--- src/rtl/decode_pkg.sv ---
// Decode stage shared definitions: instruction field positions, default
// widths, link register index and the ID/EX payload layout.
package decode_pkg;

   localparam int unsigned DEF_DATA_W   = 32;
   localparam int unsigned DEF_REG_N    = 32;
   localparam int unsigned DEF_REG_AW   = $clog2(DEF_REG_N);
   localparam int unsigned DEF_IMM_W    = 16;
   localparam int unsigned DEF_LINK_REG = 31;

   // Register field LSB positions within the 32-bit instruction word
   localparam int unsigned RS_LSB = 21;
   localparam int unsigned RT_LSB = 16;
   localparam int unsigned RD_LSB = 11;

   // ID/EX pipeline register payload (sized for the default configuration)
   typedef struct packed {
      logic [DEF_DATA_W-1:0] rs_data;
      logic [DEF_DATA_W-1:0] rt_data;
      logic [DEF_DATA_W-1:0] imm_ext;
      logic [DEF_DATA_W-1:0] link_data;
      logic [DEF_REG_AW-1:0] dest;
      logic                  dest_we;
   } id_ex_t;

endpackage

--- src/rtl/reg_file.sv ---
// Register file: REG_N x DATA_W, two asynchronous read ports, one synchronous
// write port, synchronous active-low clear. Register 0 is hardwired to zero.
// Ports: clk, rst (sync, active-low), we/waddr/wdata (write),
//        raddr0/rdata0 and raddr1/rdata1 (combinational reads).
module reg_file #(
   parameter int unsigned DATA_W = 32,
   parameter int unsigned REG_N  = 32,
   parameter int unsigned REG_AW = $clog2(REG_N)
) (
   input  logic              clk,
   input  logic              rst,
   input  logic              we,
   input  logic [REG_AW-1:0] waddr,
   input  logic [DATA_W-1:0] wdata,
   input  logic [REG_AW-1:0] raddr0,
   output logic [DATA_W-1:0] rdata0,
   input  logic [REG_AW-1:0] raddr1,
   output logic [DATA_W-1:0] rdata1
);

   logic [DATA_W-1:0] regs [REG_N];

   // Storage: clear on reset, writes to register 0 are dropped
   always_ff @(posedge clk) begin
      if (!rst) begin
         for (int i = 0; i < int'(REG_N); i++) begin
            regs[i] <= '0;
         end
      end else if (we && (waddr != '0)) begin
         regs[waddr] <= wdata;
      end
   end

   // Read ports: register 0 always reads zero
   always_comb begin
      rdata0 = (raddr0 == '0) ? '0 : regs[raddr0];
      rdata1 = (raddr1 == '0) ? '0 : regs[raddr1];
   end

endmodule

--- src/rtl/pipelined_decode_stage.sv ---
// Decode stage with register file, operand read, immediate extension,
// destination select and an ID/EX register with valid/ready handshake and
// load-use hazard stall.
// Build option: DECODE_BYPASS_EN forwards same-cycle write-back data into the
// captured operands; without it, a write-back to a source register stalls
// decode for one cycle so the operand is read after the write lands.
// Ports: clk, rst (sync, active-low); upstream in_valid/in_ready/instruction/
//        pc_plus_4 and decoded controls; write-back wb_en/wb_addr/wb_data;
//        EX load info ex_mem_read/ex_rt; downstream out_valid/out_ready and
//        payload rs_data, rt_data, imm_ext, link_data, dest, dest_we.
module pipelined_decode_stage
   import decode_pkg::*;
#(
   parameter int unsigned DATA_W   = DEF_DATA_W,
   parameter int unsigned REG_N    = DEF_REG_N,
   parameter int unsigned IMM_W    = DEF_IMM_W,
   parameter int unsigned LINK_REG = DEF_LINK_REG,
   localparam int unsigned REG_AW  = $clog2(REG_N)
) (
   input  logic              clk,
   input  logic              rst,
   input  logic              in_valid,
   output logic              in_ready,
   input  logic [31:0]       instruction,
   input  logic [DATA_W-1:0] pc_plus_4,
   input  logic              jal,
   input  logic              reg_dst,
   input  logic              reg_write,
   input  logic              imm_signed,
   input  logic              wb_en,
   input  logic [REG_AW-1:0] wb_addr,
   input  logic [DATA_W-1:0] wb_data,
   input  logic              ex_mem_read,
   input  logic [REG_AW-1:0] ex_rt,
   output logic              out_valid,
   input  logic              out_ready,
   output logic [DATA_W-1:0] rs_data,
   output logic [DATA_W-1:0] rt_data,
   output logic [DATA_W-1:0] imm_ext,
   output logic [DATA_W-1:0] link_data,
   output logic [REG_AW-1:0] dest,
   output logic              dest_we
);

   logic [REG_AW-1:0] rs, rt, rd;
   logic [IMM_W-1:0]  imm;
   logic [DATA_W-1:0] rf_rs, rf_rt, rs_val, rt_val;
   logic              hazard, wb_rs_hit, wb_rt_hit, accept;
   logic              unused_opcode;
   id_ex_t            id_ex, id_ex_nxt;

   assign rs  = instruction[RS_LSB +: REG_AW];
   assign rt  = instruction[RT_LSB +: REG_AW];
   assign rd  = instruction[RD_LSB +: REG_AW];
   assign imm = instruction[IMM_W-1:0];
   assign unused_opcode = ^instruction[31:26];

   reg_file #(
      .DATA_W (DATA_W),
      .REG_N  (REG_N),
      .REG_AW (REG_AW)
   ) u_reg_file (
      .clk    (clk),
      .rst    (rst),
      .we     (wb_en),
      .waddr  (wb_addr),
      .wdata  (wb_data),
      .raddr0 (rs),
      .rdata0 (rf_rs),
      .raddr1 (rt),
      .rdata1 (rf_rt)
   );

   assign wb_rs_hit = wb_en && (wb_addr != '0) && (wb_addr == rs);
   assign wb_rt_hit = wb_en && (wb_addr != '0) && (wb_addr == rt);
   assign hazard    = ex_mem_read && (ex_rt != '0) && ((ex_rt == rs) || (ex_rt == rt));

`ifdef DECODE_BYPASS_EN
   // Same-cycle write-back forwarded into the captured operands
   assign rs_val   = wb_rs_hit ? wb_data : rf_rs;
   assign rt_val   = wb_rt_hit ? wb_data : rf_rt;
   assign in_ready = (!out_valid || out_ready) && !hazard;
`else
   // Hold decode one cycle so the operand is read after the write lands
   assign rs_val   = rf_rs;
   assign rt_val   = rf_rt;
   assign in_ready = (!out_valid || out_ready) && !hazard && !(wb_rs_hit || wb_rt_hit);
`endif

   assign accept = in_valid && in_ready;

   // Next ID/EX payload from the instruction currently presented
   always_comb begin
      id_ex_nxt           = '0;
      id_ex_nxt.rs_data   = DEF_DATA_W'(rs_val);
      id_ex_nxt.rt_data   = DEF_DATA_W'(rt_val);
      id_ex_nxt.imm_ext   = imm_signed ? DEF_DATA_W'({{(DATA_W-IMM_W){imm[IMM_W-1]}}, imm})
                                       : DEF_DATA_W'({{(DATA_W-IMM_W){1'b0}}, imm});
      id_ex_nxt.link_data = DEF_DATA_W'(pc_plus_4);
      id_ex_nxt.dest      = jal ? DEF_REG_AW'(LINK_REG) : DEF_REG_AW'(reg_dst ? rd : rt);
      id_ex_nxt.dest_we   = jal | reg_write;
   end

   // ID/EX register: load on accept, bubble when consumed without refill
   always_ff @(posedge clk) begin
      if (!rst) begin
         id_ex     <= '0;
         out_valid <= 1'b0;
      end else if (accept) begin
         id_ex     <= id_ex_nxt;
         out_valid <= 1'b1;
      end else if (out_ready) begin
         out_valid <= 1'b0;
      end
   end

   assign rs_data   = DATA_W'(id_ex.rs_data);
   assign rt_data   = DATA_W'(id_ex.rt_data);
   assign imm_ext   = DATA_W'(id_ex.imm_ext);
   assign link_data = DATA_W'(id_ex.link_data);
   assign dest      = REG_AW'(id_ex.dest);
   assign dest_we   = id_ex.dest_we;

endmodule

--- config.mk ---
export PLATFORM = ihp-sg13g2
export DESIGN_NAME = pipelined_decode_stage
export DESIGN_NICKNAME = d
export VERILOG_FILES = /design/src/rtl/decode_pkg.sv /design/src/rtl/reg_file.sv /design/src/rtl/pipelined_decode_stage.sv
export SDC_FILE = /design/constraint.sdc
export NUM_CORES = 2
export LEC_CHECK = 0
export BUFFER_PORTS_ARGS = -buffer_cell sg13g2_buf_2
export CORE_ASPECT_RATIO = 0.8
export CORE_MARGIN = 24
export CORE_UTILIZATION = 40
export CTS_CLUSTER_DIAMETER = 120
export DETAILED_ROUTE_END_ITERATION = 8
export PLACE_DENSITY = 0.68
export SLEW_MARGIN = 20
export SYNTH_ARGS = -nofsm -noshare
export SYNTH_HDL_FRONTEND = slang
export SYNTH_SLANG_ARGS = --single-unit
--- constraint.sdc ---
create_clock -name clk -period 3 [get_ports clk]
set_input_delay 0.45 -clock clk [delete_from_list [all_inputs] [get_ports clk]]
set_output_delay 0.45 -clock clk [all_outputs]
set_load 0.005 [all_outputs]
* After elaboration in Yosys (flattened, before gate mapping)
Memories as Yosys holds them, arrays and structs flattened.
Index checks and enable logic that the tools add are counted.
** Word-level totals
- Register bits after elaboration :: 135
- Bits in writable memories :: 1024
- Bits of input ports :: 116
- Word-level logic and storage cells :: 47
- Memories kept :: 1
** Memories
- u_reg_file.regs :: words 32, width 32, read ports 2, clocked after memory_dff 0, write ports 32, RTL line reg_file.sv:21 : logic [DATA_W-1:0] regs [REG_N];
** Cells by class
- Eq/ne operators :: 4
- Multiplexer cells :: 14
- Bitwise operators :: 1
- Reduce and logical (&&, ||, !) cells :: 20
** Operator list (number)
- $mux 32 :: 4
- $reduce_or 32->1 :: 1
- $eq 5x5->1 :: 4
- $mux 5 :: 3
- $logic_not 5->1 :: 2
- $reduce_bool 5->1 :: 2
- $logic_and 1x1->1 :: 8
- $mux 1 :: 7
- $logic_not 1->1 :: 3
- $logic_or 1x1->1 :: 3
- $reduce_bool 2->1 :: 1
- $or 1x1->1 :: 1

* Logic depth before layout (Yosys ltp)
- Depth in word-level cells :: 8
- Gate-level depth with buffers :: 12

* By module
From an unflattened synthesis, not the netlist that was laid out.
** Unflattened totals
- Cell total of the unflattened synthesis :: 6530
- Area total of the unflattened synthesis :: 120270.7 um^2
** By module, submodules not included
- reg_file :: instances 1, cells an instance 5943, area each 108546.0 um^2, sequential area each 48596.9 um^2
- pipelined_decode_stage :: instances 1, cells an instance 587, area each 11724.7 um^2, sequential area each 5878.7 um^2

* Worst setup path after synthesis
Ideal clock, no wire load.
- Kind :: input to output
- From :: in instruction[21]
- To :: out in_ready
- Data arrival time :: 1.218 ns
- Slack :: 1.332 ns
- Stages :: 9
- Path buffers :: 4
- Cells stage by stage :: buf_4 > xor2_1 > nor3_1 > a22oi_1 > o21ai_1 > buf_2 > buf_8 > buf_4 > nor2_1
** On the way
- Word-level cells in the longest chain between the ends :: 6
- Elaborated cells between the ends (all ways) :: 10
- Classes of those cells :: eq/ne (2); reduce/logical (8)
** Ends and longest elaborated chain
- start: declaration :: RTL line pipelined_decode_stage.sv:24 : input logic [31:0] instruction,
- $eq 5x5->1 :: RTL line pipelined_decode_stage.sv:76 : assign hazard = ex_mem_read && (ex_rt != '0) && ((ex_rt == rs) || (ex_rt == rt));
- $logic_or 1x1->1 :: RTL line pipelined_decode_stage.sv:76
- $logic_and 1x1->1 :: RTL line pipelined_decode_stage.sv:76
- $logic_not 1->1 :: RTL line pipelined_decode_stage.sv:87 : assign in_ready = (!out_valid || out_ready) && !hazard && !(wb_rs_hit || wb_rt_hit);
- $logic_and 1x1->1 :: RTL line pipelined_decode_stage.sv:87
- $logic_and 1x1->1 * :: RTL line pipelined_decode_stage.sv:87
- end: declaration :: RTL line pipelined_decode_stage.sv:23 : output logic in_ready,
Every way passes the cells marked *; elsewhere a longest branch is shown, timed or not.

* Worst setup path in the final report
- From :: in instruction[18]
- To :: reg id_ex, in the netlist rs_data[3]
** On the way
- Word-level cells in the longest chain between the ends :: 7
- Elaborated cells between the ends (all ways) :: 11
- Classes of those cells :: eq/ne (2); reduce/logical (9)
** Ends and longest elaborated chain
- $eq 5x5->1 :: RTL line pipelined_decode_stage.sv:76
- $logic_or 1x1->1 :: RTL line pipelined_decode_stage.sv:76
- $logic_and 1x1->1 :: RTL line pipelined_decode_stage.sv:76
- $logic_not 1->1 :: RTL line pipelined_decode_stage.sv:87
- $logic_and 1x1->1 :: RTL line pipelined_decode_stage.sv:87
- $logic_and 1x1->1 * :: RTL line pipelined_decode_stage.sv:87
- $logic_and 1x1->1 * :: RTL line pipelined_decode_stage.sv:90 : assign accept = in_valid && in_ready;
- end signal: assignment :: RTL line pipelined_decode_stage.sv:110 : id_ex <= id_ex_nxt;
- end: declaration :: RTL line pipelined_decode_stage.sv:50 : id_ex_t id_ex, id_ex_nxt;
Marked as above.
A chain may end at the register's enable or synchronous reset.

==> reports/metrics.yaml <==
run_status:
  outcome: "finished, violations left"
  violations: "max-fanout violations"
clocking:
  cts_tree: "done"
  clk_latency_ns: 0.44
  hold_buffers: 0
  clk_pin_slew_ns: 0.02
  htreeDepth: 5
  cts_root_buf: "buf_16"
  cts_setup_buffers: 0
  cts_max_path_buffers: 4
  cts_buffers: 188
  cts_resized: 0
  clock_sinks: 1112
route:
  drtIter0Drc: 3977
  viasPerCell: 6.43
  routedWlPerCell_um: 38.1
  route.detailed.drc: 0
  routed_wl_mm: 323
  first_pass_iters: 5
  via_count: 54500
  drtAntennaViolNets: 0
setup_path:
  cp_cell_sequence: "buf_2, buf_4, buf_4, xor2_1, nor3_2, a22oi_1, o21ai_1, nor2_2, buf_2, buf_1, buf_1, mux2_1"
  r2r.worst_path.cells: 6
  crit_fanout: 8
  cp_data_arrival_time_ns: 2.90
  startpoint_type: "primary input"
  crit_path_end_kind: "register"
  worst_path_dominant_cell_family: "buffers and inverters"
  worstSetupPathType: "in2reg"
  worst_r2r_endpoint: "rt_data[13]"
  worst_path_largest_cell_delay_ns: 0.39
  timing.rr.start: "u_reg_file.regs[17][13]"
  slowest_stage: "nor2_2"
  ff2ff_setup_slack_ns: 1.01
  critPathBufInv: 6
  required_ns: 3.32
logic_synthesis:
  yosysTopAreaCell: "dfrbpq_1"
  synth.avg_cell_area_um2: 17.9
  yosysWarnings: 1
  synth_top_area_frac: 0.462
  syn_area_mm2: 0.118
  synth-main-ff-cell: "dfrbpq_1"
  synth_cell_types: 36
  ys_seq_area_frac: 0.462
  syn_inst: 6574
  synth_area_leaders: "dfrbpq_1 (46%), mux4_1 (13%), nand2_1 (13%), o21ai_1 (8.4%), mux2_1 (5.1%)"
  ys_ff_latch: 1112
global_route:
  antenna_found_initial: 5
  track_usage: 0.115
  grt_overflow_total: 0
  grt_pass1_wl_mm: 455
  grt_start_max_net_pins: 17
  first_global_vias: 54000
floorplanning:
  io_pins: 252
  core_area_mm2: 0.291
  die_h_um: 533
  die_area_mm2: 0.349
  tapCellCount: 0
  num_rows: 127
  dieWidth_um: 655
  start_util: 0.405
timing:
  finClkSkew_ns: 0.0355
  slew_violations: 0
  fanout_violations: 2
  final-setup-viol-count: 0
  relSlewSlack: 0.534
  setup-tns-final_ns: 0
  rsz0062_at_grt: "false"
  max_freq_mhz: 388
  hold_viol_final: 0
  worst_slack_ns: 0.420
  worstMarginPinSlew_ns: 1.17
  fin_crit_ns: 2.58
  fin_crit_sh: 0.860
placement:
  place_congestion: 0.567
  numPortBuffers: 245
  place_ws_ns: 0.0580
  place_inst: 8278
  place_area_mm2: 0.128
  hpwlAfterDp_mm: 254
finish:
  nFillCells: 16700
  nets: 8584
  fin_cells: 8480
  final_area_mm2: 0.137
  syn_to_final_growth_pct: 16.3
  drive_gt1_frac: 0.0784
worst_hold_path:
  min_from: "wb_data[16]"
  hp-class: "in2reg"
  min_to: "u_reg_file.regs[9][16]"
  holdPathStages: 3
power_and_ir_drop:
  power_density_mw_per_mm2: 275
  max-vdd-ir-drop_v: 0.00928
  leakage_nw: 10400
flow_run:
  max_cap_viol_count: 0
-- cell type report --
class / count / area [µm²] / area share
clock buffer: 199 / 9030 / 0.0658
inverter: 27 / 149 / 0.00109
tie: 1112 / 8070 / 0.0589
sequential: 1112 / 54500 / 0.397
timing repair buffer: 1346 / 11200 / 0.0816
multi-input combinational: 4681 / 54200 / 0.395
antenna: 3 / 16.3 / 0.000119
-- Yosys cell counts, types with 20 or more instances --
cell type     n
nand2_1    2038
a22oi_1      99
nand2b_1     42
mux2_1      331
nor3_1       38
buf_2       147
o21ai_1    1087
and2_1      166
nor2b_1      45
nor2_1      178
a221oi_1     63
nor4_1       45
xor2_1       20
dfrbpq_1   1112
buf_8        96
buf_1       293
buf_4       212
inv_1        26
mux4_1      406
a21oi_1      37
-- sequential cells by signal, summed over array words and instances, names as in the netlist --
signal,count
u_reg_file.regs,992
link_data,32
rs_data,32
rt_data,32
imm_ext,17
dest,5
dest_we,1
out_valid,1
-- worst reg2reg max path: cells and delay by family (launching register included) --
family / cells / stage delay (ns)
AOI/OAI and AO/OA: 2 / 0.20
muxes: 1 / 0.21
DFF: 1 / 0.21
and+or+nand+nor: 3 / 1.27
-- power by group --
group | switching (mW) | internal, mW | total [mW]
sequential | 0.0953 | 20.3 | 20.4
clock | 4.98 | 9.65 | 14.6
combinational | 1.45 | 1.16 | 2.61
total | 6.53 | 31.1 | 37.7
-- metrics by stage --
step	power (mW)	util	hold slack, ns
3_5_place_dp	23.1	0.440	0.288
2_1_floorplan	22.4	-	0.280
3_3_place_gp	23.1	0.440	0.289
4_1_cts	37.5	0.471	0.0846
6_report	37.7	0.471	0.201
5_1_grt	38.3	0.471	0.0516
-- worst max path at each step --
| stage | startpoint | endpoint | depth (start not counted) |
|---|---|---|---|
| 3_5_place_dp | instruction[18] | rs_data[3] | 12 |
| 2_1_floorplan | instruction[21] | in_ready | 9 |
| 3_3_place_gp | instruction[23] | rs_data[6] | 13 |
| 5_1_grt | instruction[18] | rs_data[3] | 12 |
| 6_report | instruction[18] | rs_data[3] | 12 |
| 4_1_cts | instruction[18] | rs_data[3] | 12 |
-- cells in the final DEF (no fill, tap or decap), types with 17 or more instances in the layout --
cell / instances
nand2_1: 2038
dfrbpq_1: 1112
tiehi: 1112
o21ai_1: 1087
buf_1: 886
mux4_1: 406
buf_2: 397
mux2_1: 331
buf_16: 199
nor2_1: 178
and2_1: 166
a22oi_1: 99
a221oi_1: 63
nor2b_1: 45
nor4_1: 45
nand2b_1: 42
nor3_1: 38
a21oi_1: 37
buf_4: 37
inv_1: 26
buf_8: 26
xor2_1: 20
and3_1: 19
or2_1: 17
-- metal layers --
layer	up-vias	global-route usage	wire length, µm
Metal4	111	0.00507	16500
Metal2	25700	0.236	138000
Metal1	26600	-	-
Metal3	2122	0.214	165000
Metal5	-	0.00422	3520
-- cell families (layout without fill, tap and decap cells) --
group	after synthesis	count (layout)	synth area share
DFF	1112	1112	0.462
buffers and inverters	780	1572	0.0779
xor gates and xnor gates	20	20	0.00246
muxes	737	737	0.182
AOI/OAI and AO/OA	1293	1293	0.104
other	1	1115	0.0000616
and+or+nand+nor	2631	2631	0.171
Power figures use the tool's default switching activity.
